This run uses the IHP SG13G2 PDK with a modified .lib file. The gates' delay, capacitance and power values were changed, so the results differ from those of the original IHP SG13G2. The other PDK files (.lef, .gds, wire RC) are unchanged.

--- src/rtl/player_motion_ctrl.sv ---
// Player sprite motion sequencer: self-timed step tick, 1 px per step, ground/rise/fall jump FSM.
// Screen edges saturate by default; define WRAP_EN to wrap ground/horizontal motion at the edges.
module player_motion_ctrl #(
  parameter int TICK_DIV = 262144,
  parameter int X_MAX    = 640,
  parameter int Y_MAX    = 480,
  parameter int X_INIT   = 320,
  parameter int Y_INIT   = 400,
  parameter int JUMP_H   = 32
) (
  input  logic       clk,
  input  logic       rst,
  input  logic [3:0] move_state,
  output logic [9:0] posx,
  output logic [8:0] posy,
  output logic       airborne,
  output logic       step_tick
);

  localparam int              CW        = (TICK_DIV > 2) ? $clog2(TICK_DIV) : 1;
  localparam logic [CW-1:0]   TICK_LAST = CW'(TICK_DIV - 1);
  localparam logic [9:0]      XM        = 10'(X_MAX);
  localparam logic [8:0]      YM        = 9'(Y_MAX);
  localparam logic [7:0]      JH        = 8'(JUMP_H);

  typedef enum logic [1:0] {GROUND, RISE, FALL} state_t;

  state_t        state_q, state_d;
  logic [CW-1:0] cnt_q, cnt_d;
  logic [9:0]    posx_q, posx_d;
  logic [8:0]    posy_q, posy_d;
  logic [8:0]    base_y_q, base_y_d;
  logic [7:0]    jump_cnt_q, jump_cnt_d;
  logic          airborne_q, airborne_d;
  logic          tick;
  logic [2:0]    dir;

  assign tick = (cnt_q == TICK_LAST);
  assign dir  = move_state[2:0];

  always_comb begin
    cnt_d      = tick ? '0 : cnt_q + 1'b1;
    state_d    = state_q;
    posx_d     = posx_q;
    posy_d     = posy_q;
    base_y_d   = base_y_q;
    jump_cnt_d = jump_cnt_q;

    if (tick) begin
      // Horizontal motion is independent of the jump state.
      if (dir == 3'd2) begin
        if (posx_q != 10'd0) posx_d = posx_q - 10'd1;
`ifdef WRAP_EN
        else                 posx_d = XM;
`endif
      end else if (dir == 3'd3) begin
        if (posx_q < XM) posx_d = posx_q + 10'd1;
`ifdef WRAP_EN
        else             posx_d = 10'd0;
`endif
      end

      case (state_q)
        GROUND: begin
          if (move_state[3] && posy_q != 9'd0) begin
            state_d    = RISE;
            base_y_d   = posy_q;
            posy_d     = posy_q - 9'd1;
            jump_cnt_d = 8'd1;
          end else if (dir == 3'd1) begin
            if (posy_q != 9'd0) posy_d = posy_q - 9'd1;
`ifdef WRAP_EN
            else                posy_d = YM;
`endif
          end else if (dir == 3'd4) begin
            if (posy_q < YM) posy_d = posy_q + 9'd1;
`ifdef WRAP_EN
            else             posy_d = 9'd0;
`endif
          end
        end
        RISE: begin
          if (jump_cnt_q < JH && posy_q != 9'd0) begin
            posy_d     = posy_q - 9'd1;
            jump_cnt_d = jump_cnt_q + 8'd1;
          end else begin
            // A one-pixel jump lands on the very first descending step.
            posy_d  = posy_q + 9'd1;
            state_d = (posy_q + 9'd1 == base_y_q) ? GROUND : FALL;
          end
        end
        FALL: begin
          posy_d = posy_q + 9'd1;
          if (posy_q + 9'd1 == base_y_q) state_d = GROUND;
        end
        default: state_d = GROUND;
      endcase
    end

    airborne_d = (state_d != GROUND);
  end

  always_ff @(posedge clk or posedge rst) begin
    if (rst) begin
      state_q    <= GROUND;
      cnt_q      <= '0;
      posx_q     <= 10'(X_INIT);
      posy_q     <= 9'(Y_INIT);
      base_y_q   <= 9'(Y_INIT);
      jump_cnt_q <= 8'd0;
      airborne_q <= 1'b0;
    end else begin
      state_q    <= state_d;
      cnt_q      <= cnt_d;
      posx_q     <= posx_d;
      posy_q     <= posy_d;
      base_y_q   <= base_y_d;
      jump_cnt_q <= jump_cnt_d;
      airborne_q <= airborne_d;
    end
  end

  assign posx      = posx_q;
  assign posy      = posy_q;
  assign airborne  = airborne_q;
  assign step_tick = tick;

endmodule

--- config.mk ---
export PLATFORM = ihp-sg13g2
export DESIGN_NAME = player_motion_ctrl
export DESIGN_NICKNAME = d
export VERILOG_FILES = /design/src/rtl/player_motion_ctrl.sv
export SDC_FILE = /design/constraint.sdc
export NUM_CORES = 1
export LEC_CHECK = 0
export BUFFER_PORTS_ARGS = -buffer_cell sg13g2_buf_1
export CAP_MARGIN = 30
export CORE_ASPECT_RATIO = 0.9
export CORE_MARGIN = 25
export CORE_UTILIZATION = 49
export CTS_CLUSTER_SIZE = 7
export DETAILED_ROUTE_END_ITERATION = 8
export LIB_FILES = /design/modified/sg13g2_stdcell_typ_1p20V_25C.lib
export PLACE_DENSITY = 0.67
export SYNTH_ARGS = -nofsm -noshare
export SYNTH_HDL_FRONTEND = slang
export SYNTH_SLANG_ARGS = --single-unit
--- constraint.sdc ---
create_clock -name clk -period 1.93 [get_ports clk]
set_clock_uncertainty 0.2 [all_clocks]
set_input_delay 0.193 -clock clk [delete_from_list [all_inputs] [get_ports clk]]
set_output_delay 0.193 -clock clk [all_outputs]
set_load 0.005 [all_outputs]
--- ihp-sg13g2_excerpts/config.mk ---
# From ihp-sg13g2/config.mk (excerpt)
# A value set with ?= is a default, which the design's own settings replace.
export DONT_USE_CELLS += \
sg13g2_lgcp_1 \
sg13g2_sighold \
sg13g2_slgcp_1 \
sg13g2_dfrbp_2
export MIN_ROUTING_LAYER    ?= Metal2
export MAX_ROUTING_LAYER    ?= Metal5
--- ihp-sg13g2_excerpts/tech.lef ---
# From ihp-sg13g2/lef/sg13g2_tech.lef (excerpt)
LAYER Metal2
  TYPE ROUTING ;
  DIRECTION VERTICAL ;
  PITCH 0.48 ;
  WIDTH 0.20 ;
END Metal2
LAYER Metal3
  TYPE ROUTING ;
  DIRECTION HORIZONTAL ;
  PITCH 0.42 ;
  WIDTH 0.20 ;
END Metal3
LAYER Metal4
  TYPE ROUTING ;
  DIRECTION VERTICAL ;
  PITCH 0.48 ;
  WIDTH 0.20 ;
END Metal4
LAYER Metal5
  TYPE ROUTING ;
  DIRECTION HORIZONTAL ;
  PITCH 0.42 ;
  WIDTH 0.20 ;
END Metal5
# From ihp-sg13g2/lef/sg13g2_stdcell.lef (excerpt)
SITE CoreSite
  CLASS CORE ;
  SIZE 0.48 BY 3.78 ;
END CoreSite
--- ihp-sg13g2_excerpts/setRC.tcl ---
# From ihp-sg13g2/setRC.tcl (excerpt)
# Resistance in kohm and capacitance in pF, per um of wire. Final timing uses extracted values instead.
set_layer_rc -layer Metal2 -resistance 2.53519E-03 -capacitance 1.69121E-04
set_layer_rc -layer Metal3 -resistance 1.54329E-03 -capacitance 1.82832E-04
set_layer_rc -layer Metal4 -resistance 6.31424E-04 -capacitance 1.66454E-04
set_layer_rc -layer Metal5 -resistance 6.84051E-04 -capacitance 8.57431E-05
set_wire_rc -signal -resistance 2.07259E-03 -capacitance 1.73072E-04
set_wire_rc -clock -resistance 2.48603E-03 -capacitance 1.44812E-04
--- ihp-sg13g2_excerpts/modified/cells.lib ---
/* modified .lib: these are not the original PDK's values */
/* Excerpt of the modified library that the flow read. It holds, for a selection of cell families,
   the type with the most total area after synthesis of the first run. It also covers part of the
   worst setup path after synthesis of the first run. Delay tables are given for some arcs of that
   path, cut to the rows and columns near its slews and loads. Of an arc's conditions, only those
   that set its delay on the path are kept. Further tables are examples, with their first few index
   points only. Other cells, attributes and tables are omitted. */
/* /design/modified/sg13g2_stdcell_typ_1p20V_25C.lib (modified) */
library (sg13g2_stdcell_typ_1p20V_25C) {
  delay_model : table_lookup;
  capacitive_load_unit (1,pf);
  leakage_power_unit : "1pW";
  time_unit : "1ns";
  voltage_unit : "1V";
  nom_voltage : 1.2;
  power_lut_template (POWER_7x7ds1) {
    variable_1 : input_transition_time;
    variable_2 : total_output_net_capacitance;
  }
  lu_table_template (TIMING_DELAY_7x7ds1) {
    variable_1 : input_net_transition;
    variable_2 : total_output_net_capacitance;
  }
  power_lut_template (passive_POWER_7x1ds1) {
    variable_1 : input_transition_time;
  }
  cell (sg13g2_a21oi_1) {
    area : 9.072;
    cell_leakage_power : 104.174;
    pin (Y) {
      direction : "output";
      function : "!((A1*A2)+B1)";
      max_capacitance : 0.3;
      timing () {
        related_pin : "A1";
        timing_sense : negative_unate;
        timing_type : combinational;
        cell_rise (TIMING_DELAY_7x7ds1) {
          index_1 ("0.0186, 0.0966, 0.174");
          index_2 ("0.001, 0.0234, 0.039");
          values ( \
            "0.041281, 0.157259, 0.236488", \
            "0.0639301, 0.185823, 0.265425", \
            "0.0763282, 0.209838, 0.290453" \
          );
        }
      }
    }
    pin (A1) {
      direction : "input";
      capacitance : 0.00304406;
    }
    pin (A2) {
      direction : "input";
      capacitance : 0.00307998;
    }
    pin (B1) {
      direction : "input";
      capacitance : 0.00290707;
    }
  }
  cell (sg13g2_and2_1) {
    area : 9.072;
    cell_leakage_power : 111.464;
    pin (X) {
      direction : "output";
      function : "(A*B)";
      max_capacitance : 0.3;
    }
    pin (A) {
      direction : "input";
      capacitance : 0.00274596;
    }
    pin (B) {
      direction : "input";
      capacitance : 0.00273901;
    }
  }
  cell (sg13g2_and3_2) {
    area : 12.7008;
    pin (X) {
      direction : "output";
      function : "(A*B*C)";
      max_capacitance : 0.6;
      timing () {
        related_pin : "B";
        timing_sense : positive_unate;
        timing_type : combinational;
        cell_rise (TIMING_DELAY_7x7ds1) {
          index_1 ("0.0186, 0.0966, 0.174");
          index_2 ("0.001, 0.0468");
          values ( \
            "0.0992971, 0.172236", \
            "0.125939, 0.199203", \
            "0.147173, 0.221644" \
          );
        }
      }
    }
    pin (A) {
      direction : "input";
      capacitance : 0.00275882;
    }
    pin (B) {
      direction : "input";
      capacitance : 0.00272588;
    }
    pin (C) {
      direction : "input";
      capacitance : 0.00273007;
    }
  }
  cell (sg13g2_buf_2) {
    area : 9.072;
    cell_leakage_power : 255.978;
    pin (X) {
      direction : "output";
      function : "A";
      max_capacitance : 0.6;
    }
    pin (A) {
      direction : "input";
      capacitance : 0.00267165;
    }
  }
  cell (sg13g2_buf_4) {
    area : 14.5152;
    pin (X) {
      direction : "output";
      function : "A";
      max_capacitance : 1.2;
      timing () {
        related_pin : "A";
        timing_sense : positive_unate;
        timing_type : combinational;
        cell_fall (TIMING_DELAY_7x7ds1) {
          index_1 ("0.0186, 0.0966");
          index_2 ("0.001, 0.0936");
          values ( \
            "0.0686891, 0.139311", \
            "0.10983, 0.181561" \
          );
        }
      }
    }
    pin (A) {
      direction : "input";
      capacitance : 0.00377619;
    }
  }
  cell (sg13g2_dfrbpq_1) {
    area : 48.9888;
    cell_leakage_power : 704.512;
    pin (Q) {
      direction : "output";
      function : "IQ";
      max_capacitance : 0.3;
      timing () {
        related_pin : "CLK";
        timing_sense : non_unate;
        timing_type : rising_edge;
        cell_rise (TIMING_DELAY_7x7ds1) {
          index_1 ("0.0186, 0.0966");
          index_2 ("0.001, 0.0234");
          values ( \
            "0.131302, 0.186107", \
            "0.162862, 0.21815" \
          );
        }
      }
    }
    pin (CLK) {
      direction : "input";
      capacitance : 0.00296356;
      internal_power () {
        rise_power (passive_POWER_7x1ds1) {
          index_1 ("0.0186, 0.0966, 0.174");
          values ( \
            "0.00883744, 0.0085284, 0.00854952" \
          );
        }
      }
    }
    pin (D) {
      direction : "input";
      capacitance : 0.00151899;
    }
    pin (RESET_B) {
      direction : "input";
      capacitance : 0.00544273;
    }
    ff (IQ,IQN) {
      clear : "RESET_B'";
      clocked_on : "CLK";
      next_state : "D";
    }
  }
  cell (sg13g2_inv_1) {
    area : 5.4432;
    cell_leakage_power : 91.3546;
    pin (Y) {
      direction : "output";
      function : "!(A)";
      max_capacitance : 0.3;
      timing () {
        related_pin : "A";
        timing_sense : negative_unate;
        timing_type : combinational;
        cell_rise (TIMING_DELAY_7x7ds1) {
          index_1 ("0.0186, 0.0966, 0.174");
          index_2 ("0.001, 0.0234");
          values ( \
            "0.0166574, 0.0687665", \
            "0.0322651, 0.103177", \
            "0.040062, 0.130434" \
          );
        }
      }
    }
    pin (A) {
      direction : "input";
      capacitance : 0.00217926;
    }
  }
  cell (sg13g2_mux2_1) {
    area : 18.144;
    cell_leakage_power : 253.729;
    pin (X) {
      direction : "output";
      function : "(!S*A0)+(S*A1)";
      max_capacitance : 0.3;
      timing () {
        related_pin : "S";
        timing_sense : negative_unate;
        timing_type : combinational;
        when : "(A0 * !A1)";
        cell_fall (TIMING_DELAY_7x7ds1) {
          index_1 ("0.3294, 0.6408, 1.263");
          index_2 ("0.001, 0.0234");
          values ( \
            "0.228258, 0.295558", \
            "0.273785, 0.34111", \
            "0.336843, 0.4049" \
          );
        }
      }
    }
    pin (A0) {
      direction : "input";
      capacitance : 0.00228005;
    }
    pin (A1) {
      direction : "input";
      capacitance : 0.00236538;
    }
    pin (S) {
      direction : "input";
      capacitance : 0.00414125;
    }
  }
  cell (sg13g2_nand2_1) {
    area : 7.2576;
    cell_leakage_power : 103.182;
    pin (Y) {
      direction : "output";
      function : "!(A*B)";
      max_capacitance : 0.3;
    }
    pin (A) {
      direction : "input";
      capacitance : 0.00236646;
    }
    pin (B) {
      direction : "input";
      capacitance : 0.00244206;
    }
  }
  cell (sg13g2_nand4_1) {
    area : 10.8864;
    pin (Y) {
      direction : "output";
      function : "!(A*B*C*D)";
      max_capacitance : 0.3;
      timing () {
        related_pin : "B";
        timing_sense : negative_unate;
        timing_type : combinational;
        cell_fall (TIMING_DELAY_7x7ds1) {
          index_1 ("0.0186, 0.0966");
          index_2 ("0.001, 0.0234");
          values ( \
            "0.0534174, 0.186898", \
            "0.0728284, 0.210919" \
          );
        }
      }
    }
    pin (A) {
      direction : "input";
      capacitance : 0.00235424;
    }
    pin (B) {
      direction : "input";
      capacitance : 0.00246848;
    }
    pin (C) {
      direction : "input";
      capacitance : 0.00248384;
    }
    pin (D) {
      direction : "input";
      capacitance : 0.00245946;
    }
  }
  cell (sg13g2_nor2_1) {
    area : 7.2576;
    cell_leakage_power : 92.8743;
    pin (Y) {
      direction : "output";
      function : "!(A+B)";
      max_capacitance : 0.3;
    }
    pin (A) {
      direction : "input";
      capacitance : 0.00294946;
    }
    pin (B) {
      direction : "input";
      capacitance : 0.00283149;
    }
  }
  cell (sg13g2_nor4_2) {
    area : 21.7728;
    pin (Y) {
      direction : "output";
      function : "!(A+B+C+D)";
      max_capacitance : 0.6;
      timing () {
        related_pin : "B";
        timing_sense : negative_unate;
        timing_type : combinational;
        cell_rise (TIMING_DELAY_7x7ds1) {
          index_1 ("0.0186, 0.0966");
          index_2 ("0.001, 0.0468");
          values ( \
            "0.0904417, 0.324028", \
            "0.112006, 0.346722" \
          );
        }
      }
    }
    pin (A) {
      direction : "input";
      capacitance : 0.00558611;
    }
    pin (B) {
      direction : "input";
      capacitance : 0.00554565;
    }
    pin (C) {
      direction : "input";
      capacitance : 0.0055019;
    }
    pin (D) {
      direction : "input";
      capacitance : 0.00536795;
    }
  }
  cell (sg13g2_o21ai_1) {
    area : 9.072;
    cell_leakage_power : 111.443;
    pin (Y) {
      direction : "output";
      function : "!((A1+A2)*B1)";
      max_capacitance : 0.3;
      timing () {
        related_pin : "A1";
        timing_sense : negative_unate;
        timing_type : combinational;
        cell_rise (TIMING_DELAY_7x7ds1) {
          index_1 ("0.0186, 0.0966, 0.174");
          index_2 ("0.001, 0.0234, 0.039");
          values ( \
            "0.078873, 0.26388, 0.390561", \
            "0.112511, 0.302118, 0.429133", \
            "0.134383, 0.334843, 0.462323" \
          );
        }
      }
      internal_power () {
        related_pin : "B1";
        rise_power (POWER_7x7ds1) {
          index_1 ("0.0186, 0.0966, 0.174");
          index_2 ("0.001, 0.0234, 0.039");
          values ( \
            "0.00169162, 0.0022046, 0.00219698", \
            "0.00153842, 0.00196884, 0.00200777", \
            "0.00168653, 0.00182435, 0.00196055" \
          );
        }
      }
    }
    pin (A1) {
      direction : "input";
      capacitance : 0.00249495;
    }
    pin (A2) {
      direction : "input";
      capacitance : 0.00247204;
    }
    pin (B1) {
      direction : "input";
      capacitance : 0.00237513;
    }
  }
  cell (sg13g2_or3_1) {
    area : 12.7008;
    cell_leakage_power : 158.5;
    pin (X) {
      direction : "output";
      function : "(A+B+C)";
      max_capacitance : 0.3;
      timing () {
        related_pin : "A";
        timing_sense : positive_unate;
        timing_type : combinational;
        cell_rise (TIMING_DELAY_7x7ds1) {
          index_1 ("0.0186, 0.0966");
          index_2 ("0.001, 0.0234");
          values ( \
            "0.0664931, 0.136163", \
            "0.108605, 0.178681" \
          );
        }
      }
    }
    pin (A) {
      direction : "input";
      capacitance : 0.002698;
    }
    pin (B) {
      direction : "input";
      capacitance : 0.00262874;
    }
    pin (C) {
      direction : "input";
      capacitance : 0.0024992;
    }
  }
  cell (sg13g2_xnor2_1) {
    area : 14.5152;
    cell_leakage_power : 169.447;
    pin (Y) {
      direction : "output";
      function : "!(A^B)";
      max_capacitance : 0.3;
      timing () {
        related_pin : "A";
        timing_sense : non_unate;
        timing_type : combinational;
        cell_rise (TIMING_DELAY_7x7ds1) {
          index_1 ("0.0186, 0.0966");
          index_2 ("0.001, 0.0234, 0.039");
          values ( \
            "0.056028, 0.192007, 0.284637", \
            "0.0843959, 0.22514, 0.318145" \
          );
        }
      }
      internal_power () {
        related_pin : "B";
        rise_power (POWER_7x7ds1) {
          index_1 ("0.0186, 0.0966");
          index_2 ("0.001, 0.0234, 0.039");
          values ( \
            "0.00509098, 0.00506982, 0.00495432", \
            "0.00487518, 0.00497608, 0.00495156" \
          );
        }
      }
    }
    pin (A) {
      direction : "input";
      capacitance : 0.00404769;
    }
    pin (B) {
      direction : "input";
      capacitance : 0.00366358;
    }
  }
}
Results with the modified .lib:
# == Use of the excerpt's cells after synthesis of the first run ==
# synth_cells_by_type
lib_cell,count,total_area_um2
dfrbpq_1,57,2792.4
xnor2_1,31,450.0
o21ai_1,28,254.0
mux2_1,12,217.7
nand2_1,24,174.2
nor2_1,21,152.4
and2_1,16,145.2
a21oi_1,15,136.1
inv_1,19,103.4
nand4_1,9,98.0
or3_1,5,63.5
buf_2,5,45.4
nor4_2,2,43.5
buf_4,1,14.5
and3_2,1,12.7
types not in the excerpt (17),84,947.0
all cells,330,5649.9

# == Cell delays on the worst setup path before layout of the first run ==
# Ideal clock, no wire load.
# synth_launch
path_kind,register -> register
launch_clk_at_ns,0.0000
# synth_path_arcs
lib_cell,arc,edge_in_out,input_transition_ns,load_pF,cell_delay_ns,t_out_ns
dfrbpq_1,CLK to Q,rise to rise,0.0000,0.0116,0.1496,0.1496
and4_2,B to X,rise to rise,0.0485,0.0118,0.1569,0.3065
and3_2,B to X,rise to rise,0.0487,0.0144,0.1309,0.4374
nand4_1,B to Y,rise to fall,0.0458,0.0036,0.0760,0.5133
buf_4,A to X,fall to fall,0.0606,0.0238,0.1083,0.6217
nor4_2,B to Y,fall to rise,0.0376,0.0405,0.2975,0.9192
mux2_1,S to X,rise to fall,0.3339,0.0015,0.2305,1.1497
# synth_capture
arrival_time_ns,1.1497
t_required_ns,1.6269
path_slack_ns,0.4772

Results with the modified .lib:
==> results of run 1 <==
-- sequential cells by signal, summed over array words and instances, names as in the netlist --
register / count
cnt_q: 18
posx: 10
posy: 9
base_y_q: 9
airborne: 1
state_q: 2
jump_cnt_q: 8
-- cell usage in the layout, fill, tap and decap left out, types with 2 or more instances in the layout --
cell,synthesis,routed
dfrbpq_1,57,57
buf_1,4,47
xnor2_1,31,31
o21ai_1,28,28
nand2_1,24,24
nor2_1,21,21
inv_1,19,19
and2_1,16,16
buf_8,0,16
a21oi_1,15,15
xor2_1,14,14
mux2_1,12,12
nor3_1,10,10
nand3_1,10,10
buf_2,5,10
nand4_1,9,9
nand2b_1,8,8
and3_1,7,7
nor2b_1,6,6
or3_1,5,5
nand3b_1,5,5
nor4_1,4,4
a22oi_1,4,4
dlygate4sd3_1,0,4
or4_1,3,3
and4_1,2,2
nor4_2,2,2
a221oi_1,2,2
a21o_1,2,2
-- power by group through the flow --
stage / Clock [W] / Combinational (W) / Sequential, W
3_5_place_dp: 0 / 0.0000413 / 0.00126
3_3_place_gp: 0 / 0.0000410 / 0.00126
2_1_floorplan: 0 / 0.0000246 / 0.00126
5_1_grt: 0.000995 / 0.0000509 / 0.00125
6_report: 0.000928 / 0.0000452 / 0.00125
4_1_cts: 0.000944 / 0.0000455 / 0.00125
-- per-layer routing --
layer / track usage, % / up-vias / share of wire [%]
Metal1: - / 1313 / -
Metal2: 12.63 / 1092 / 52
Metal3: 9.099 / 28 / 47
Metal4: 0 / 0 / 1.1
Metal5: 0 / - / 0
-- final cells by class --
type / count / area [µm²] / share of cell area (%)
inverter: 19 / 103.4 / 1.603
clock buffer: 24 / 455.4 / 7.060
timing repair buffer: 54 / 433.6 / 6.723
multi-input combinational: 244 / 2665 / 41.32
sequential: 57 / 2792 / 43.29
-- critical path, stage by stage --
cell and delay, ns:
dlygate4sd3_1 0.40, buf_1 0.10, nor2b_1 0.12, dlygate4sd3_1 0.46
nand2_1 0.05, or3_2 0.23, a21oi_1 0.10, xor2_1 0.12
-- how the worst max path moves through the flow --
stage / start / to / depth (start not counted)
floorplan: cnt_q[1]$_DFF_PP0_ / base_y_q[4]$_DFFE_PP1P_ / 6
global placement: cnt_q[0]$_DFF_PP0_ / base_y_q[0]$_DFFE_PP0P_ / 6
detailed placement: cnt_q[0]$_DFF_PP0_ / base_y_q[3]$_DFFE_PP0P_ / 6
CTS: cnt_q[0]$_DFF_PP0_ / step_tick / 5
global route: cnt_q[0]$_DFF_PP0_ / jump_cnt_q[1]$_DFFE_PP0P_ / 8
finish: move_state[2] / posx[5]$_DFFE_PP0P_ / 8
-- cell families (layout without fill, tap and decap cells) --
| group | after synthesis | in the layout | share of synthesized area (%) |
|---|---|---|---|
| AND/OR/NAND/NOR | 136 | 136 | 23.12 |
| XOR/XNOR | 45 | 45 | 11.56 |
| flip-flops | 57 | 57 | 49.42 |
| multiplexers | 12 | 12 | 3.854 |
| buffers and inverters | 29 | 97 | 3.404 |
| AO/OA/AOI/OAI | 51 | 51 | 8.636 |
-- per-stage QoR --
stage / hold slack (ns) / util (%) / instances
floorplan: 0.01097 / - / 330
global placement: 0.02486 / 53.71 / 370
detailed placement: 0.02390 / 53.71 / 370
CTS: 0.002648 / 58.43 / 398
global route: 0.02772 / 58.43 / 398
finish: 0.02693 / 58.43 / 398
==> flow_metrics.env, run 1 <==
export IMPL_grt_overflow=0
export IMPL_wl_per_cell_um=22.67
export IMPL_first_pass_iters=4
export IMPL_synthFlopType="dfrbpq_1"
export IMPL_antenna_found_initial=0
export IMPL_yosysWarnings=1
export IMPL_via_count=2433
export IMPL_start_util_pct=51.18
export IMPL_startpoint_type="input pin"
export IMPL_ant_nets=0
export IMPL_maxCapViolCount=0
export IMPL_cts_buffer_depth=2
export IMPL_finalSetupTns_ns=0
export IMPL_clock_fmax_mhz=583.1
export IMPL_pwr_share_clk_pct=41.8
export IMPL_leakage_nw=305.5
export IMPL_min_delay_start="move_state[0]"
export IMPL_dpl_hpwl_um=6812
export IMPL_post_cts_setup_buffer_count=0
export IMPL_power_w=0.002220
export IMPL_whs_path_depth=6
export IMPL_layout_nets=399
export IMPL_drive_above_1_share_pct=8.040
export IMPL_wl_metal4_um=99
export IMPL_violations="fanout limit"
export IMPL_internal_power_w=0.001829
export IMPL_powerDensity_nw_per_um2=344.1
export IMPL_finalMaxSlewViolations=0
export IMPL_status="finished, violations left"
export IMPL_n_tap_cell=0
export IMPL_min_period_ns=1.715
export IMPL_synth_most_common_cell="dfrbpq_1"
export IMPL_grt_pass1_vias=2496
export IMPL_fp_coreArea_um2=11040
export IMPL_final_period_utilization_pct=88.86
export IMPL_synthCells=330
export IMPL_die_y_um=151.9
export IMPL_reg2regPathDepth=8
export IMPL_r2r_start="cnt_q[0]$_DFF_PP0_"
export IMPL_reg2reg_slack_ns=0.28
export IMPL_pin_count=27
export IMPL_wl_metal2_um=4707
export IMPL_postCtsResizedCells=0
export IMPL_ys_seq_area_share_pct=49.42
export IMPL_pwr_share_comb_pct=2.0
export IMPL_crit_type="in -> reg"
export IMPL_gp_congestion=0.4914
export IMPL_placed_cell_area_um2=5929
export IMPL_drc=0
export IMPL_postCtsHoldBufs=4
export IMPL_seqPwrFrac_pct=56.1
export IMPL_via_per_inst=6.113
export IMPL_rsz0062_at_grt="false"
export IMPL_fill_cells=595
export IMPL_synth_top_area_share_pct=49.42
export IMPL_synth_seq_cells=57
export IMPL_synth_cell_type_count=32
export IMPL_finalHoldViolations=0
export IMPL_syn_nets=336
export IMPL_swShare_pct=17.59
export IMPL_drt_iter0_drc=119
export IMPL_worstPathArrival_ns=1.78
export IMPL_path_max_fanout=8
export IMPL_grt_use_total_pct=5.352
export IMPL_cts_tree="built"
export IMPL_end_kind="flop"
export IMPL_metal3_length_um=4217
export IMPL_syn_avg_cell_area_um2=17.12
export IMPL_chipWidth_um=163.2
export IMPL_worst_pin_slew_ns=0.2708
export IMPL_rows=26
export IMPL_p_sw_w=0.0003903
export IMPL_fin_area_um2=6450
export IMPL_slew_limit_headroom_pct=89.20
export IMPL_ys_top_cells_by_area="dfrbpq_1 49%, xnor2_1 8.0%, o21ai_1 4.5%, mux2_1 3.9%, xor2_1 3.6%"
export IMPL_setup_viol=0
export IMPL_dpl_worst_slack_ns=0.2402
export IMPL_hold_class="in -> reg"
export IMPL_die_area_um2=24780
export IMPL_grt_max_degree=17
export IMPL_numCtsBuffers=17
export IMPL_clock_root_buffer="buf_4"
export IMPL_required_ns=1.99
export IMPL_cts_htree_levels=4
export IMPL_wirelength_um=9024
export IMPL_yosysTopAreaCell="dfrbpq_1"
export IMPL_grt_pass1_wl_um=15120
export IMPL_clkSlewWorstSetupHoldPaths_ns=0.04
export IMPL_clkSinkCount=57
export IMPL_irDropWorstVdd_mv=4.069
export IMPL_r2r_end="jump_cnt_q[2]$_DFFE_PP0P_"
export IMPL_synth_commonest_cells="57 x dfrbpq_1, 31 x xnor2_1, 28 x o21ai_1"
export IMPL_min_to="posx[4]$_DFFE_PP0P_"
export IMPL_antennaDiodeCount=0
export IMPL_syn_to_final_growth_pct=14.16
export IMPL_netlist_area_um2=5650
export IMPL_drv_fanout=1
export IMPL_fin_ws_ns=0.2149
export IMPL_io_buffers=26
export IMPL_insertion_delay_ns=0.37
Note: power is estimated with default switching activity, not from simulation.
==> run 2: changes to the inputs <==
--- a/config.mk
+++ b/config.mk
@@ -5,6 +5,7 @@
 export SDC_FILE = /design/constraint.sdc
 export NUM_CORES = 1
 export LEC_CHECK = 0
+export ABC_AREA = 1
 export BUFFER_PORTS_ARGS = -buffer_cell sg13g2_buf_1
 export CAP_MARGIN = 30
 export CORE_ASPECT_RATIO = 0.9
Results with the modified .lib:
==> run 2 against run 1 <==
The run ends with fanout limit, setup timing unresolved; global-route usage increased by 0.078 points; routed wire length increased by 15%; clock-buffer cell count unchanged; first-iteration DRC count increased by 7.6%; clock power increased by 0.6%; power increased by 2.5%; hold slack got worse by 0.0090 ns; worst setup slack got worse by 0.22 ns; via count increased by 19%; die area increased by 4.4%; critical path type is now reg -> reg; largest cell class is now multi-input combinational cells.
==> flow_metrics.env, run 2 <==
export IMPL_crit_type="reg -> reg"
export IMPL_seqCellArea_um2=2798
export IMPL_worst_pin_slew_ns=0.2787
export IMPL_startpoint_type="flop"
export IMPL_largest_reg_flops=18
export IMPL_insertion_delay_ns=0.36
export IMPL_fin_area_um2=7013
export IMPL_chipWidth_um=166.8
export IMPL_synth_cell_type_count=22
export IMPL_final_period_utilization_pct=100.4
export IMPL_clock_root_buffer="buf_4"
export IMPL_final_cell_mix="183 x nand2_1, 64 x buf_1, 54 x dfrbpq_1"
export IMPL_regMostFlops="cnt_q"
export IMPL_fin_cells=535
export IMPL_ant_nets=0
export IMPL_synthFlopType="dfrbpq_1"
export IMPL_wirelength_um=10390
export IMPL_violations="fanout limit, setup timing"
export IMPL_die_area_um2=25890
export IMPL_syn_to_final_growth_pct=16.49
export IMPL_io_buffers=26
export IMPL_wl_metal2_um=5567
export IMPL_syn_nets=450
export IMPL_fp_coreArea_um2=11860
export IMPL_die_y_um=155.2
export IMPL_grt_pass1_vias=2929
export IMPL_setup_viol=1
export IMPL_pin_count=27
export IMPL_slew_limit_headroom_pct=88.89
export IMPL_drt_iter0_drc=128
export IMPL_layout_nets=536
export IMPL_ys_top_cells_by_area="dfrbpq_1 46%, nand2_1 22%, xnor2_1 6.3%, inv_1 4.3%, nand3_1 3.5%"
export IMPL_hold_ws_ns=0.01797
export IMPL_powerDensity_nw_per_um2=324.5
export IMPL_synth_top_area_share_pct=46.38
export IMPL_fin_ws_ns=-0.007537
export IMPL_dpl_worst_slack_ns=0.1259
export IMPL_syn_avg_cell_area_um2=13.56
export IMPL_wl_metal4_um=93
export IMPL_synth_seq_cells=57
export IMPL_required_ns=2.00
export IMPL_metal3_length_um=4724
export IMPL_grt_use_total_pct=5.430
export IMPL_end_kind="flop"
export IMPL_multiInputGateArea_um2=2881
export IMPL_finalMaxSlewViolations=0
export IMPL_gp_congestion=0.4775
export IMPL_fill_cells=667
export IMPL_irDropWorstVdd_mv=9.603
export IMPL_path_max_fanout=4
export IMPL_drive_above_1_share_pct=7.850
export IMPL_grt_overflow=0
export IMPL_n_tap_cell=0
export IMPL_drv_fanout=1
export IMPL_worstPathArrival_ns=2.00
export IMPL_cts_htree_levels=4
export IMPL_power_w=0.002275
export IMPL_yosysTopAreaCell="dfrbpq_1"
export IMPL_synth_commonest_cells="183 x nand2_1, 57 x dfrbpq_1, 48 x inv_1"
export IMPL_min_period_ns=1.938
export IMPL_grt_pass1_wl_um=16550
export IMPL_netlist_area_um2=6020
export IMPL_cts_tree="built"
export IMPL_placed_cell_area_um2=6298
export IMPL_cts_buffer_depth=2
export IMPL_finalHoldViolations=0
export IMPL_synthCells=444
export IMPL_grt_max_degree=17
export IMPL_synth_most_common_cell="nand2_1"
export IMPL_final_common_cell="nand2_1"
export IMPL_rows=27
export IMPL_start_util_pct=50.78
export IMPL_clock_fmax_mhz=516.1
export IMPL_via_count=2902
export IMPL_first_pass_iters=4
export IMPL_dpl_hpwl_um=7704
export IMPL_ys_seq_area_share_pct=46.38
export IMPL_drc=0
export IMPL_antenna_found_initial=0
export IMPL_clkSlewWorstSetupHoldPaths_ns=0.03
export IMPL_status="finished, violations left"
export IMPL_rsz0062_at_grt="true"
export IMPL_leakage_nw=325.8
export IMPL_yosysWarnings=1
export IMPL_hold_class="reg -> reg"
export IMPL_via_per_inst=5.424
export IMPL_wl_per_cell_um=19.41
export IMPL_placedCellCount=483
export IMPL_maxCapViolCount=0
export IMPL_clkSinkCount=57
export IMPL_numCtsBuffers=17
export IMPL_antennaDiodeCount=0
[run 2: changes by cell type after synthesis, moves of 5 or more]
| cell | change |
|---|---|
| or3_1 | -5 |
| o21ai_1 | -17 |
| xor2_1 | -5 |
| nand2_1 | +159 |
| inv_1 | +29 |
| nand2b_1 | +7 |
| mux2_1 | -12 |
| and2_1 | -15 |
| a21oi_1 | -8 |
| xnor2_1 | -5 |
| nand3_1 | +13 |
| and3_1 | -7 |
| nor2b_2 | +5 |
[run 2: metrics by stage]
step / setup TNS (ns) / util, %
after floorplan: 0 / -
after global placement: 0 / 53.12
after detailed placement: 0 / 53.12
after CTS: 0 / 57.77
after global routing: -0.7843 / 59.15
final: -0.007537 / 59.15
[run 2: cell type report]
cell class	instances	area share, %
repair buffers	75	8.564
multi-input cells	329	41.09
flip-flops and latches	57	39.90
inverters	50	3.959
clock buffers	24	6.494
[run 2: kinds of logic (layout without fill, tap and decap cells)]
logic type / count (synthesis) / count (layout) / synth area share (%)
AOI/OAI and AO/OA: 20 / 20 / 3.134
and+or+nand+nor: 274 / 274 / 36.29
buffers and inverters: 58 / 149 / 5.756
DFF: 57 / 57 / 46.38
xor gates and xnor gates: 35 / 35 / 8.439
[run 2: worst max-delay path: stages, from the launching register on]
cell and delay, ns:
dfrbpq_2 0.17, nand3_1 0.09, nor2b_2 0.06, nand4_1 0.12, buf_1 0.13, buf_1 0.08
buf_1 0.07, buf_1 0.08, buf_1 0.09, buf_1 0.10, buf_1 0.08, buf_1 0.08
buf_1 0.08, buf_1 0.07, buf_1 0.07, buf_1 0.07, buf_1 0.07, buf_1 0.07
xnor2_1 0.08
[run 2: per-layer routing]
layer | share of wire, % | up-vias | global-route usage (%)
Metal1 | - | 1602 | -
Metal3 | 45 | 27 | 9.103
Metal2 | 54 | 1273 | 13.07
Metal4 | 0.90 | 0 | 0
Metal5 | 0 | - | 0
[run 2: repair_timing]
action                                  in CTS  in global routing
setup buffers                                2                 21
gates resized for setup                      0                  6
endpoints found under the setup margin       1                 24
pin swaps                                    1                  2
hold buffers                                 5                  0
hold endpoints to repair                    20                  0
[run 2: where the power goes]
| group | total, W | internal (W) | switching [W] |
|---|---|---|---|
| Sequential | 0.00127 | 0.00127 | 0.00000500 |
| Clock | 0.000934 | 0.000569 | 0.000364 |
| Combinational | 0.0000693 | 0.0000243 | 0.0000449 |
| Total | 0.00228 | 0.00186 | 0.000414 |
[run 2: final timing paths]
| kind | depth (start not counted) | startpoint | slack (ns) | endpoint |
|---|---|---|---|---|
| min in group asynchronous | 3 | rst | 0.34 | cnt_q[2]$_DFF_PP0_ |
| worst max-delay path | 18 | cnt_q[0]$_DFF_PP0_ | -0.008 | cnt_q[7]$_DFF_PP0_ |
| worst min register to register | 2 | jump_cnt_q[6]$_DFFE_PP0P_ | 0.02 | jump_cnt_q[6]$_DFFE_PP0P_ |
| worst min-delay path | 2 | jump_cnt_q[6]$_DFFE_PP0P_ | 0.02 | jump_cnt_q[6]$_DFFE_PP0P_ |
| worst max register to register | 18 | cnt_q[0]$_DFF_PP0_ | -0.008 | cnt_q[7]$_DFF_PP0_ |
| max in group asynchronous | 5 | rst | 0.66 | posy[7]$_DFFE_PP1P_ |
==> run 3: changes to the inputs <==
--- a/config.mk
+++ b/config.mk
@@ -8,13 +8,17 @@
 export ABC_AREA = 1
 export BUFFER_PORTS_ARGS = -buffer_cell sg13g2_buf_1
 export CAP_MARGIN = 30
+export CELL_PAD_IN_SITES_DETAIL_PLACEMENT = 0
+export CELL_PAD_IN_SITES_GLOBAL_PLACEMENT = 2
 export CORE_ASPECT_RATIO = 0.9
 export CORE_MARGIN = 25
-export CORE_UTILIZATION = 49
+export CORE_UTILIZATION = 38
 export CTS_CLUSTER_SIZE = 7
 export DETAILED_ROUTE_END_ITERATION = 8
 export LIB_FILES = /design/modified/sg13g2_stdcell_typ_1p20V_25C.lib
-export PLACE_DENSITY = 0.67
+export PLACE_DENSITY = 0.79
+export RECOVER_POWER = 25
+export SLEW_MARGIN = 15
 export SYNTH_ARGS = -nofsm -noshare
 export SYNTH_HDL_FRONTEND = slang
 export SYNTH_SLANG_ARGS = --single-unit
Results with the modified .lib:
==> run 3 against run 2 <==
The run still ends with fanout limit, setup timing unresolved; sequential power barely moved; clock-buffer cell count did not move; critical path depth did not move; flip-flop and latch count did not move; core utilization fell by 14 points; die area rose by 20%; combinational power fell by 3.5%; critical path type unchanged; via count rose by 0.48%; register-to-register slack got worse by 0.02 ns; final cell count rose by 0.75%.
==> flow_metrics.env, run 3 (synthesis results as in run 2) <==
export IMPL_numCtsBuffers=17
export IMPL_final_common_cell="nand2_1"
export IMPL_worstPathArrival_ns=2.02
export IMPL_path_delay_family="buffers and inverters"
export IMPL_dpl_hpwl_um=8054
export IMPL_worst_pin_slew_ns=0.2805
export IMPL_hold_class="reg -> reg"
export IMPL_finalMaxSlewViolations=0
export IMPL_drive_above_1_share_pct=8.163
export IMPL_antennaDiodeCount=0
export IMPL_insertion_delay_ns=0.37
export IMPL_grt_max_degree=17
export IMPL_fin_area_um2=7047
export IMPL_drc=0
export IMPL_wirelength_um=11000
export IMPL_gp_congestion=0.5004
export IMPL_n_tap_cell=0
export IMPL_layout_nets=540
export IMPL_path_max_fanout=4
export IMPL_via_count=2916
export IMPL_end_kind="flop"
export IMPL_clkSlewWorstSetupHoldPaths_ns=0.04
export IMPL_die_area_um2=30950
export IMPL_pin_count=27
export IMPL_fill_cells=995
export IMPL_fin_ws_ns=-0.02393
export IMPL_rows=31
export IMPL_critPathSlowestCell="dfrbpq_2"
export IMPL_finalHoldViolations=0
export IMPL_startpoint_type="flop"
export IMPL_syn_to_final_growth_pct=17.06
export IMPL_first_pass_iters=4
export IMPL_placed_cell_area_um2=6334
export IMPL_crit_path_frequent_cell="buf_1"
export IMPL_setup_viol=1
export IMPL_clkSinkCount=57
export IMPL_cts_buffer_depth=2
export IMPL_clock_root_buffer="buf_4"
export IMPL_violations="fanout limit, setup timing"
export IMPL_grt_use_total_pct=4.930
export IMPL_cts_htree_levels=4
export IMPL_irDropWorstVdd_mv=13.79
export IMPL_die_y_um=169.4
export IMPL_crit_type="reg -> reg"
export IMPL_status="finished, violations left"
export IMPL_grt_pass1_vias=3001
export IMPL_cp_cell_sequence="nand3_1 -> nor2b_2 -> nand4_1 -> nor2b_2 -> buf_1 -> buf_1 -> buf_1 -> buf_1 -> buf_1 -> buf_1 -> buf_1 -> buf_1 -> buf_1 -> buf_1 -> buf_1 -> buf_1 -> buf_1 -> xor2_1"
export IMPL_fp_coreArea_um2=15470
export IMPL_grt_pass1_wl_um=17650
export IMPL_grt_overflow=0
export IMPL_final_core_util_pct=45.56
export IMPL_regMostFlops="cnt_q"
export IMPL_required_ns=1.99
export IMPL_io_buffers=26
export IMPL_clock_fmax_mhz=511.8
export IMPL_powerDensity_nw_per_um2=323.3
export IMPL_maxCapViolCount=0
export IMPL_hold_ws_ns=0.01834
export IMPL_slew_limit_headroom_pct=88.81
export IMPL_critPathMaxStageDelay_ns=0.17
export IMPL_wl_per_cell_um=20.41
export IMPL_reg2reg_slack_ns=-0.02
export IMPL_leakage_nw=514.3
export IMPL_start_util_pct=38.92
export IMPL_critPathBufInv=13
export IMPL_cts_tree="built"
export IMPL_final_period_utilization_pct=101.2
export IMPL_min_period_ns=1.954
export IMPL_via_per_inst=5.410
export IMPL_largest_reg_flops=18
export IMPL_chipWidth_um=182.7
export IMPL_drt_iter0_drc=116
export IMPL_ant_nets=0
export IMPL_final_cell_mix="183 x nand2_1, 65 x buf_1, 55 x dfrbpq_1"
export IMPL_drv_fanout=1
export IMPL_rsz0062_at_grt="true"
export IMPL_antenna_found_initial=0
## run 3: what timing repair did
| item | 4_1_cts | 5_1_grt |
|---|---|---|
| hold buffers | 4 | 0 |
| setup endpoints to repair | 1 | 34 |
| cloned | 0 | 0 |
| gates resized for setup | 0 | 8 |
| endpoints found under the hold margin | 22 | 0 |
| pin swaps | 0 | 1 |
| setup buffers | 3 | 20 |
## run 3: path summary, 6_finish.rpt
kind                                        endpoint                      start  cells after the start
setup / recovery                  cnt_q[8]$_DFF_PP0_         cnt_q[0]$_DFF_PP0_                     18
hold / removal             jump_cnt_q[6]$_DFFE_PP0P_  jump_cnt_q[6]$_DFFE_PP0P_                      2
setup reg to reg                  cnt_q[8]$_DFF_PP0_         cnt_q[0]$_DFF_PP0_                     18
hold reg to reg            jump_cnt_q[6]$_DFFE_PP0P_  jump_cnt_q[6]$_DFFE_PP0P_                      2
max in group asynchronous        posy[5]$_DFFE_PP0P_                        rst                      5
min in group asynchronous         airborne$_DFF_PP0_                        rst                      3
## run 3: per-stage QoR
step | power (W) | std cells | worst slack [ns] | TNS [ns]
CTS | 0.002301 | 519 | 0.03382 | 0
global route | 0.002371 | 539 | -0.2032 | -1.203
global placement | 0.001348 | 488 | 0.1892 | 0
floorplan | 0.001326 | 444 | 0.4771 | 0
finish | 0.002278 | 539 | -0.02393 | -0.02393
detailed placement | 0.001350 | 488 | 0.1526 | 0
## run 3: power by group
part / total (W) / switching, W / internal [W]
sequential: 0.00127 / 0.00000508 / 0.00127
combinational: 0.0000669 / 0.0000433 / 0.0000235
clock: 0.000939 / 0.000369 / 0.000570
## run 3: routing by layer
| metal | global-route usage [%] | part of all wire [%] | wire length (µm) | vias up |
|---|---|---|---|---|
| Metal5 | 0 | 0 | 0 | - |
| Metal4 | 0 | 0.44 | 48 | 0 |
| Metal3 | 8.430 | 47 | 5142 | 12 |
| Metal2 | 11.63 | 53 | 5809 | 1291 |
| Metal1 | - | - | - | 1613 |
## run 3: area by class of cell
class	count	area, µm²	area share, %
inverter	50	275.8	3.913
sequential	57	2796	39.68
clock buffer	24	455.4	6.462
timing repair buffer	79	638.7	9.063
multi-input combinational	329	2881	40.89
## run 3: worst min-delay path, cell delays in order, from the launching register on
cell      delay [ns]
dfrbpq_1        0.15
nand2_1         0.03
inv_1           0.02
